### src/rtl/noc_pkg.sv
// Shared mesh NoC constants: flit layout, switch port indices and XY routing.
package noc_pkg;

  localparam int unsigned FLIT_W    = 20;
  localparam int unsigned DX_HI     = 19;
  localparam int unsigned DX_LO     = 18;
  localparam int unsigned DY_HI     = 17;
  localparam int unsigned DY_LO     = 16;
  localparam int unsigned COORD_W   = 2;
  localparam int unsigned MESH_DIM  = 4;
  localparam int unsigned NUM_PORTS = 5;
  localparam int unsigned PORT_N    = 0;
  localparam int unsigned PORT_S    = 1;
  localparam int unsigned PORT_E    = 2;
  localparam int unsigned PORT_W    = 3;
  localparam int unsigned PORT_L    = 4;
  localparam int unsigned CREDITS   = 4;
  localparam int unsigned CNT_W     = $clog2(CREDITS + 1);

  typedef logic [NUM_PORTS-1:0] req_t;
  typedef logic [COORD_W-1:0]   coord_t;

  // X first, then Y; exactly one bit set in the result.
  function automatic req_t xy_route(input coord_t dx, input coord_t dy,
                                    input coord_t mx, input coord_t my);
    req_t r;
    r = '0;
    if (dx > mx)      r[PORT_E] = 1'b1;
    else if (dx < mx) r[PORT_W] = 1'b1;
    else if (dy > my) r[PORT_S] = 1'b1;
    else if (dy < my) r[PORT_N] = 1'b1;
    else              r[PORT_L] = 1'b1;
    return r;
  endfunction

endpackage

### src/rtl/router_input_port_if.sv
// PE flit stream in, switch request/grant out, credit return and status.
interface router_input_port_if;
  import noc_pkg::*;

  logic [FLIT_W-1:0] datain;
  logic              in_valid;
  logic              co;
  logic [FLIT_W-1:0] flit_out;
  req_t              req;
  logic              grant;
  logic [CNT_W-1:0]  count;
  logic              ovf_err;

  modport master (output datain, in_valid, grant,
                  input  co, flit_out, req, count, ovf_err);
  modport slave  (input  datain, in_valid, grant,
                  output co, flit_out, req, count, ovf_err);
endinterface

### src/rtl/flit_fifo.sv
// Circular flit buffer with occupancy count; push into a full FIFO is allowed
// only when a pop happens on the same edge.
module flit_fifo #(
  parameter int unsigned WIDTH = 20,
  parameter int unsigned DEPTH = 4
) (
  input  logic                       clk,
  input  logic                       rst_n,
  input  logic                       push_i,
  input  logic                       pop_i,
  input  logic [WIDTH-1:0]           data_i,
  output logic [WIDTH-1:0]           data_o,
  output logic [$clog2(DEPTH+1)-1:0] count_o,
  output logic                       full_o,
  output logic                       empty_o
);
  localparam int unsigned PTR_W = $clog2(DEPTH);
  localparam int unsigned CNT_W = $clog2(DEPTH + 1);

  logic [WIDTH-1:0] mem_q [DEPTH];
  logic [PTR_W-1:0] wr_ptr_q, wr_ptr_d, rd_ptr_q, rd_ptr_d;
  logic [CNT_W-1:0] count_q, count_d;
  logic             do_push, do_pop;

  assign empty_o = (count_q == '0);
  assign full_o  = (count_q == CNT_W'(DEPTH));
  assign do_pop  = pop_i && !empty_o;
  assign do_push = push_i && (!full_o || do_pop);
  assign data_o  = mem_q[rd_ptr_q];
  assign count_o = count_q;

  always_comb begin
    wr_ptr_d = wr_ptr_q;
    rd_ptr_d = rd_ptr_q;
    count_d  = count_q;
    if (do_push) wr_ptr_d = (wr_ptr_q == PTR_W'(DEPTH - 1)) ? '0 : wr_ptr_q + PTR_W'(1);
    if (do_pop)  rd_ptr_d = (rd_ptr_q == PTR_W'(DEPTH - 1)) ? '0 : rd_ptr_q + PTR_W'(1);
    if (do_push && !do_pop)      count_d = count_q + CNT_W'(1);
    else if (!do_push && do_pop) count_d = count_q - CNT_W'(1);
  end

  always_ff @(posedge clk or negedge rst_n) begin
    if (!rst_n) begin
      wr_ptr_q <= '0;
      rd_ptr_q <= '0;
      count_q  <= '0;
    end else begin
      wr_ptr_q <= wr_ptr_d;
      rd_ptr_q <= rd_ptr_d;
      count_q  <= count_d;
    end
  end

  // Storage needs no reset: entries are only read once counted valid.
  always_ff @(posedge clk) begin
    if (do_push) mem_q[wr_ptr_q] <= data_i;
  end

endmodule

### src/rtl/router_input_port.sv
// Local input port of mesh node (MY_X, MY_Y): buffers PE flits, raises an XY
// switch request for the head flit and returns one credit per flit forwarded.
module router_input_port
  import noc_pkg::*;
#(
  parameter int unsigned WIDTH = FLIT_W,
  parameter int unsigned DEPTH = CREDITS,
  parameter int unsigned MY_X  = 1,
  parameter int unsigned MY_Y  = 3
) (
  input logic                clk,
  input logic                RST,
  router_input_port_if.slave port_if
);
  logic             push, pop, full, empty;
  logic [WIDTH-1:0] head;
  logic [CNT_W-1:0] fifo_count;
  logic             co_q, co_d;
  logic             ovf_err_q, ovf_err_d;

  assign pop  = port_if.grant && !empty;
  assign push = port_if.in_valid && (!full || pop);

  flit_fifo #(.WIDTH(WIDTH), .DEPTH(DEPTH)) u_fifo (
    .clk     (clk),
    .rst_n   (RST),
    .push_i  (push),
    .pop_i   (pop),
    .data_i  (port_if.datain),
    .data_o  (head),
    .count_o (fifo_count),
    .full_o  (full),
    .empty_o (empty)
  );

  // Head is masked while empty so stale storage never reaches the crossbar.
  assign port_if.flit_out = empty ? '0 : head;
  assign port_if.req      = empty ? '0 :
                            xy_route(head[DX_HI:DX_LO], head[DY_HI:DY_LO],
                                     COORD_W'(MY_X), COORD_W'(MY_Y));
  assign port_if.count    = fifo_count;
  assign port_if.co       = co_q;
  assign port_if.ovf_err  = ovf_err_q;

  always_comb begin
    co_d      = pop;
    ovf_err_d = ovf_err_q || (port_if.in_valid && !push);
  end

  always_ff @(posedge clk or negedge RST) begin
    if (!RST) begin
      co_q      <= 1'b0;
      ovf_err_q <= 1'b0;
    end else begin
      co_q      <= co_d;
      ovf_err_q <= ovf_err_d;
    end
  end

endmodule
### src/flat_wrapper.sv
// flat-port wrapper written by rule: the top's interface ports become plain ports
module router_input_port_flat import noc_pkg::*;
#(
  parameter int unsigned WIDTH = FLIT_W,
  parameter int unsigned DEPTH = CREDITS,
  parameter int unsigned MY_X  = 1,
  parameter int unsigned MY_Y  = 3
)
  (clk, RST, port_if_datain, port_if_in_valid, port_if_grant, port_if_co, port_if_flit_out, port_if_req, port_if_count, port_if_ovf_err);
  router_input_port_if port_if_i ();
  input logic clk;
  input logic RST;
  input wire logic [$bits(port_if_i.datain)-1:0] port_if_datain;
  input wire logic [$bits(port_if_i.in_valid)-1:0] port_if_in_valid;
  input wire logic [$bits(port_if_i.grant)-1:0] port_if_grant;
  output wire logic [$bits(port_if_i.co)-1:0] port_if_co;
  output wire logic [$bits(port_if_i.flit_out)-1:0] port_if_flit_out;
  output wire logic [$bits(port_if_i.req)-1:0] port_if_req;
  output wire logic [$bits(port_if_i.count)-1:0] port_if_count;
  output wire logic [$bits(port_if_i.ovf_err)-1:0] port_if_ovf_err;
  assign port_if_i.datain = port_if_datain;
  assign port_if_i.in_valid = port_if_in_valid;
  assign port_if_i.grant = port_if_grant;
  assign port_if_co = port_if_i.co;
  assign port_if_flit_out = port_if_i.flit_out;
  assign port_if_req = port_if_i.req;
  assign port_if_count = port_if_i.count;
  assign port_if_ovf_err = port_if_i.ovf_err;
  router_input_port #(.WIDTH(WIDTH), .DEPTH(DEPTH), .MY_X(MY_X), .MY_Y(MY_Y)) u_core (.clk(clk), .RST(RST), .port_if(port_if_i));
endmodule
### config.mk
export PLATFORM = ihp-sg13g2
export DESIGN_NAME = router_input_port_flat
export DESIGN_NICKNAME = d
export VERILOG_FILES = /design/src/rtl/noc_pkg.sv /design/src/rtl/router_input_port_if.sv /design/src/rtl/flit_fifo.sv /design/src/rtl/router_input_port.sv /design/src/flat_wrapper.sv
export SDC_FILE = /design/constraint.sdc
export NUM_CORES = 1
export LEC_CHECK = 0
export BUFFER_PORTS_ARGS = -buffer_cell sg13g2_buf_1
export CAP_MARGIN = 20
export CORE_UTILIZATION = 58
export CTS_CLUSTER_DIAMETER = 120
export DETAILED_ROUTE_END_ITERATION = 7
export PLACE_DENSITY = 0.82
export REMOVE_ABC_BUFFERS = 1
export SLEW_MARGIN = 0
export SYNTH_ARGS = -nofsm -noshare
export SYNTH_HDL_FRONTEND = slang
export SYNTH_HIERARCHICAL = 1
export SYNTH_SLANG_ARGS = --single-unit
### constraint.sdc
create_clock -name clk -period 1.4 [get_ports clk]
set_input_delay 0.14 -clock clk [delete_from_list [all_inputs] [get_ports clk]]
set_output_delay 0.14 -clock clk [all_outputs]
set_load 0.005 [all_outputs]
# Yosys cells after proc, flatten, opt, wreduce, memory -nomap -nowiden
# Memories as Yosys holds them, arrays and structs flattened.
# Cells that the tools add are included.
[op_classes] order_cmp=3 eq_ne=3 n_reduce_logical=17 n_addsub=4 muxes=16
[ops] operator="$mux 20" n=1
[ops] operator="$mux 1" n=9
[ops] operator="$logic_and 1x1->1" n=7
[ops] operator="$mux 2" n=3
[ops] operator="$mux 3" n=2
[ops] operator="$logic_not 1->1" n=5
[ops] operator="$mux 5" n=1
[ops] operator="$add 2x1->2 const B" n=2
[ops] operator="$eq 2x2->1 const B" n=2
[ops] operator="$add 3x1->3 const B" n=1
[ops] operator="$eq 3x3->1 const B" n=1
[ops] operator="$logic_not 3->1" n=1
[ops] operator="$logic_or 1x1->1" n=3
[ops] operator="$sub 3x1->3 const B" n=1
[ops] operator="$gt 2x1->1 const B" n=1
[ops] operator="$lt 2x1->1 const B" n=1
[ops] operator="$lt 2x2->1 const B" n=1
[ops] operator="$reduce_bool 2->1" n=1
[totals] ram_bits=80 ff_bits=9 n_memories=1 output_inout_bits=30
[memory_table] memory="u_core.u_fifo.mem_q" words=4 word_bits=20 rd=1 rd_clocked_by_memory_dff=0 write_ports=1 line="flit_fifo.sv:20" source="logic [WIDTH-1:0] mem_q [DEPTH];"

# Depth between registers and ports, before layout
# Gate-level depths: netlist (run 1).
[depth] ltp_word=10 ltp_mapped=9

# Hierarchy
# The synthesis (run 1) kept the hierarchy.
[by_module_without_submodules] module="flit_fifo" cells_each=242 area_per_inst_um2=7154.1 instances=1 seq_area_each_um2=4262.0
[by_module_without_submodules] module="router_input_port" cells_each=40 area_per_inst_um2=446.3 instances=1 seq_area_each_um2=98.0

# Least setup slack after synthesis (run 1)
# No wires, ideal clock.
[synth_path] path_type="reg2reg" startpoint="register u_core.u_fifo.count_q[0] (netlist: u_core/u_fifo/count_o[0])" endpoint="memory u_core.u_fifo.mem_q[1][0]" period_less_slack_ps=1321 path_stages_with_launch=9 setup_ps=122 arrival_time_ps=1199 slack_ps=79 n_path_buf=1 cell_sequence="dfrbpq_1 nor3_1 nand2b_1 a21oi_1 nand2_1 a21oi_2 nor2b_2 buf_8 mux2_1"
[synth_via] elab_chain_cells=8
[synth_rtl] item="from (decl)" line="flit_fifo.sv:22" source="logic [CNT_W-1:0] count_q, count_d;"
[synth_rtl] item="from (signal assigned)" line="flit_fifo.sv:50" source="count_q <= count_d;"
[synth_rtl] item="$logic_not 3->1" line="flit_fifo.sv:25" source="assign empty_o = (count_q == '0);"
[synth_rtl] item="net u_core.empty" line="router_input_port.sv:15" source="logic push, pop, full, empty;"
[synth_rtl] item="$logic_not 1->1" line="router_input_port.sv:21" source="assign pop = port_if.grant && !empty;"
[synth_rtl] item="$logic_and 1x1->1" line="router_input_port.sv:21"
[synth_rtl] item="$logic_or 1x1->1" line="router_input_port.sv:22" source="assign push = port_if.in_valid && (!full || pop);"
[synth_rtl] item="$logic_and 1x1->1" line="router_input_port.sv:22"
[synth_rtl] item="net u_core.push" line="router_input_port.sv:15"
[synth_rtl] item="$logic_and 1x1->1" line="flit_fifo.sv:28" source="assign do_push = push_i && (!full_o || do_pop);"
[synth_rtl] item="$mux 1" line="flit_fifo.sv:56" source="if (do_push) mem_q[wr_ptr_q] <= data_i;"
[synth_rtl] item="$mux 1 (implied by the code)" line="flit_fifo.sv:56"
[synth_rtl] item="to (decl)" line="flit_fifo.sv:20"
# The timed path passes the listed nets, and every way through them passes these cells.

# Worst setup path after layout (run 1)
[layout_path] startpoint="register u_core.u_fifo.rd_ptr_q[0]" endpoint="output port_if_flit_out[2]"
[layout_via] elab_chain_cells=2
[layout_rtl] item="from (decl)" line="flit_fifo.sv:21" source="logic [PTR_W-1:0] wr_ptr_q, wr_ptr_d, rd_ptr_q, rd_ptr_d;"
[layout_rtl] item="from (signal assigned)" line="flit_fifo.sv:49" source="rd_ptr_q <= rd_ptr_d;"
[layout_rtl] item="$mem_v2 4x20"
[layout_rtl] item="net u_core.head[2]" line="router_input_port.sv:16" source="logic [WIDTH-1:0] head;"
[layout_rtl] item="$mux 20" line="router_input_port.sv:37" source="assign port_if.flit_out = empty ? '0 : head;"
[layout_rtl] item="to (decl)" line="flat_wrapper.sv:17" source="output wire logic [$bits(port_if_i.flit_out)-1:0] port_if_flit_out;"
# The timed path passes the listed nets, and every way through them passes these cells.

==> results.toml, run 1 <==
[status]
status = "finished, violations left"
violations = "fanout limit"

[setup_path]
critPathMaxFanout = 8
worstPathArrival_ns = 1.19
path_cells = "buf_2, mux4_1, nor2b_1, buf_1"
crit_path_end_kind = "output pin"
cp-start-kind = "register"
crit_required_ns = 1.26
path_class = "register to output pin"
max_stage_delay_ns = 0.29
cp_slowest_cell = "mux4_1"

[global_route]
grt_pass1_wl_um = 19100
grt_max_degree = 17
first_global_vias = 2826
gr-usage-all-layers = 0.0778
grt_antenna_before_repair = 0
grt_overflow_total = 0

[timing]
hold_violations = 0
tns_ns = 0
worstMarginPinSlew_ns = 0.202
setup_viol = 0
finClkSkew_ns = 0.00745
fmax_ghz = 0.754
period_share = 0.947
worst_hold_slack_ns = 0.0386
period_needed_ns = 1.33
drv_slew = 0
slew_headroom = 0.919
drv_fanout = 1
rsz0062_at_grt = "false"

[power_and_ir_drop]
clockPowerShare = 0.138
power.density_nw_per_um2 = 1190
p_sw_mw = 2.46
internal_power_mw = 8.33
total_power_mw = 10.8
ir_worst_vdd_uv = 10200
power_frac_comb = 0.334
p_seq_frac = 0.528
swShare = 0.228
p_leak_nw = 275

[placed_design]
io_buffers = 52
gp_congestion = 0.472
place_hpwl_um = 9070

[clock_tree]
clk_pin_slew_ns = 0.03
cts_num_sinks = 89
cts_tree = "done"
clk_latency_ns = 0.34
cts-root-buf = "buf_4"
ctsLongestPathBuffers = 2
htree_levels = 4
cts_buffers = 17

[logic_synthesis]
yosysTopAreaCell = "dfrbpq_1"
syn_area_per_cell_um2 = 27.0
ys.warnings.count = 5
yosysSeqAreaShare = 0.574
synthCells = 282
syn_area_um2 = 7600
yosys-top-cells-area = "dfrbpq_1, mux2_1, mux4_1"
synth.most_common_cell = "dfrbpq_1"
synth_common_cells = "dfrbpq_1, mux2_1, nor2b_1"
ys_ff_latch = 89
ys.flop_type = "dfrbpq_1"
synth_top_area_frac = 0.574
ys_types = 33

[routing]
via_count = 2482
drc = 0
wl_per_cell_um = 26.2
drt_iter0_markers = 116
vias_per_cell = 5.47
wirelength_um = 11900
ant_nets = 0
drtPass1Iterations = 4

[finish]
fillers = 524
final_util = 0.728
layout.nets = 473
drive_gt1_frac = 0.123
area_growth_pct = 19.4
antennaDiodeCount = 0

[die]
core-area_um2 = 12500
ios = 54
fp-row-count = 29
die_x_um = 149
start_util = 0.609
die_area_um2 = 22300
die_y_um = 149
nWellTaps = 0

[job]
drv_cap = 0

[hold_path]
min_path_type = "primary input to register"
[worst max-delay path, delay by kind of cell (launching register included)]
| family | cells | cell delay, ns |
|---|---|---|
| buffers and inverters | 2 | 0.29 |
| flip-flops | 1 | 0.20 |
| multiplexers | 1 | 0.29 |
| AND/OR/NAND/NOR | 1 | 0.08 |
[logic make-up after synthesis]
family / share of synthesized area
mux: 0.291
flops: 0.574
simple gates: 0.0668
buf+inv: 0.0451
compound gates: 0.0117
xor+xnor: 0.00955
other cells: 0.00191
[cells in the final DEF, fill, tap and decap left out]
cell           synthesis  routed
xor2_1                 3       3
nand2b_1               2       1
a21oi_1                3       3
mux4_1                20      20
buf_2                  2      14
tiehi                  1      80
nor2_1                 5       5
dlygate4sd3_1          0       1
xnor2_1                2       2
o21ai_1                4       4
nor3_1                 4       3
nor2_2                 1       1
inv_2                  1       1
a22oi_1                1       1
nand2_2                1       1
nor2b_1               21      20
buf_4                  3       4
mux2_1                80      80
nor3_2                 2       3
and2_2                 1       1
inv_1                  6      13
dfrbpq_2               0       3
nand2_1                6       6
and3_1                 1       1
nand2b_2               1       2
a21oi_2                1       1
or4_1                  1       1
buf_1                  4      65
and2_1                 1       1
buf_8                  9      20
tielo                  1       1
nor2b_2                2       3
dfrbpq_1              89      86
and4_2                 2       2
nand3_1                1       1
[per-stage QoR]
step	worst slack (ns)	std cells	area, um^2
finish	0.0743	454	9080
global route	0.000790	454	9080
CTS	0.00266	449	8990
detailed placement	0.0179	424	8520
global placement	0.0486	424	8520
floorplan	-0.728	343	7870
[routing by layer]
| metal | GRT usage | wire, um | vias to the layer above |
|---|---|---|---|
| Metal1 | - | - | 1362 |
| Metal2 | 0.196 | 6550 | 1100 |
| Metal3 | 0.123 | 5220 | 20 |
| Metal4 | 0 | 115 | 0 |
| Metal5 | 0 | 0 | - |
[power groups by stage]
stage	Sequential, mW	Clock [mW]	Combinational (mW)
2_1_floorplan	5.67	0	2.46
3_3_place_gp	5.65	0	3.46
3_5_place_dp	5.72	0	3.55
4_1_cts	5.70	1.53	3.61
5_1_grt	5.80	1.63	3.97
6_report	5.70	1.49	3.60
[flip-flops by register name (all words and copies together), names as in the netlist]
name	cells
u_core/port_if.co	1
u_core/port_if.ovf_err	1
u_core/u_fifo/count_o	3
u_core/u_fifo/mem_q	80
u_core/u_fifo/rd_ptr_q	2
u_core/u_fifo/wr_ptr_q	2
[worst paths after layout]
path | slack (ns) | cells past startpoint | startpoint | end
worst min-delay path | 0.04 | 2 | port_if_datain[13] | u_core/u_fifo/mem_q[3][13]
worst min register to register | 0.28 | 2 | u_core/port_if.ovf_err | u_core/port_if.ovf_err
worst max-delay path | 0.07 | 4 | u_core/u_fifo/rd_ptr_q[0] | port_if_flit_out[2]
max in group asynchronous | 1.11 | 2 | RST | u_core/u_fifo/count_o[2]
worst max register to register | 0.11 | 8 | u_core/u_fifo/count_o[1] | u_core/u_fifo/mem_q[1][2]
min in group asynchronous | 0.08 | 1 | RST | u_core/u_fifo/wr_ptr_q[0]
[timing repair]
item	4_1_cts	5_1_grt
setup buffers	0	5
hold buffers	1	0
endpoints found under the setup margin	24	46
resized for setup	9	9
pin swaps	0	1
hold endpoints to repair	1	0
[cell type report]
cell class / count / area [um^2] / share of cell area
repair buffers: 87 / 753 / 0.0830
flip-flops and latches: 89 / 4370 / 0.481
clock inverters: 7 / 38.1 / 0.00420
tie cells: 81 / 588 / 0.0648
clock buffers: 17 / 392 / 0.0432
multi-input cells: 166 / 2900 / 0.319
inverters: 7 / 39.9 / 0.00440
Power figures use the tool's default switching activity.
==> inputs of run 2 (changes only) <==
Settings changed: SETUP_SLACK_MARGIN set to 0.15.
==> results.toml, run 2 (synthesized netlist as in run 1, its figures left out) <==
[power_and_ir_drop]
ir_worst_vdd_uv = 14700
p_leak_nw = 266
power.density_nw_per_um2 = 1180
total_power_mw = 11.1

[setup_path]
crit_path_end_kind = "output pin"
cp-start-kind = "register"
worstPathArrival_ns = 1.14
crit_required_ns = 1.26
path_delay_family = "buffers and inverters"
path_cells = "buf_8, mux4_1, buf_1, nor3_2, buf_2"
cp_slowest_cell = "mux4_1"
max_stage_delay_ns = 0.26
path_class = "register to output pin"
cp_num_buf_inv = 3
critPathMaxFanout = 7

[timing]
drv_fanout = 1
hold_violations = 0
finClkSkew_ns = 0.00738
period_share = 0.915
setup_viol = 0
rsz0062_at_grt = "true"
tns_ns = 0
period_needed_ns = 1.28
fmax_ghz = 0.781
setup_ws_ns = 0.119
worst_hold_slack_ns = 0.0352
slew_headroom = 0.923
drv_slew = 0
worstMarginPinSlew_ns = 0.193

[die]
fp-row-count = 29
die_area_um2 = 22300
ios = 54
die_x_um = 149
start_util = 0.609
die_y_um = 149
core-area_um2 = 12500
nWellTaps = 0

[routing]
wirelength_um = 12300
ant_nets = 0
drt_iter0_markers = 165
wl_per_cell_um = 26.2
vias_per_cell = 5.50
drc = 0
via_count = 2584
drtPass1Iterations = 4

[global_route]
grt_overflow_total = 0
gr-usage-metal2 = 0.202
grt_antenna_before_repair = 0
grtUsagemetal4 = 0
grt_max_degree = 17
gr-usage-all-layers = 0.0791
grtUsagemetal3 = 0.123
grt_pass1_wl_um = 19600
top_usage_layer = "Metal2"
first_global_vias = 2868

[finish]
area_growth_pct = 23.6
drive_gt1_frac = 0.166
antennaDiodeCount = 0
layout_commonest_cell = "dfrbpq_1"
instances_no_fill = 470
regMostFlops = "u_core/u_fifo/mem_q"
stdcell_area_um2 = 9390
largest_reg_flops = 80
final_cell_mix = "dfrbpq_1, mux2_1, tiehi"
final_util = 0.753
layout.nets = 489
fillers = 481

[clock_tree]
htree_levels = 4
cts-root-buf = "buf_4"
ctsLongestPathBuffers = 2
clk_pin_slew_ns = 0.03
clk_latency_ns = 0.34
cts_num_sinks = 89
cts_buffers = 17
cts_tree = "done"

[status]
status = "finished, violations left"
violations = "fanout limit"

[placed_design]
preCtsSetupSlack_ns = 0.0179
dp_cells = 424
gp_congestion = 0.472
place_hpwl_um = 9070
io_buffers = 52
place_area_um2 = 8520

[job]
drv_cap = 0

[hold_path]
min_path_type = "primary input to register"
## run 2: changes by cell type in the layout (fill, tap and decap cells not counted), moves of 3 or more
cell / previous run / this run
buf_8: 20 / 26
buf_1: 65 / 68
buf_4: 4 / 15
buf_2: 14 / 10
## run 2: final timing paths
kind / from / end / slack, ns / cells past startpoint
worst min register to register: u_core/port_if.ovf_err / u_core/port_if.ovf_err / 0.28 / 2
worst max register to register: u_core/u_fifo/count_o[0] / u_core/u_fifo/mem_q[1][11] / 0.15 / 8
worst min-delay path: port_if_datain[13] / u_core/u_fifo/mem_q[1][13] / 0.04 / 2
worst max-delay path: u_core/u_fifo/rd_ptr_q[0] / port_if_req[3] / 0.12 / 5
max in group asynchronous: RST / u_core/u_fifo/count_o[2] / 1.11 / 2
min in group asynchronous: RST / u_core/u_fifo/wr_ptr_q[0] / 0.07 / 1
## run 2: where the power goes
| part | total (mW) | switching, mW | internal, mW |
|---|---|---|---|
| Sequential | 5.69 | 0.490 | 5.20 |
| Combinational | 3.95 | 1.44 | 2.50 |
| Clock | 1.50 | 0.621 | 0.877 |
## run 2: layer usage
layer / vias up / routed length [um]
Metal3: 8 / 5400
Metal5: - / 0
Metal2: 1179 / 6880
Metal4: 0 / 23
Metal1: 1397 / -
## run 2: cell type report
class	count	area (um^2)	share of cell area
sequential	89	4370	0.465
multi-input combinational	166	2930	0.312
timing repair buffer	103	1040	0.111
tie	81	588	0.0626
clock buffer	17	392	0.0417
inverter	7	41.7	0.00444
clock inverter	7	38.1	0.00406
## run 2: what timing repair did
action / CTS / global route
gates resized for setup: 27 / 29
pin swaps: 2 / 3
hold buffers: 1 / 0
setup buffers: 13 / 8
hold endpoints to repair: 1 / 0
endpoints found under the setup margin: 107 / 99
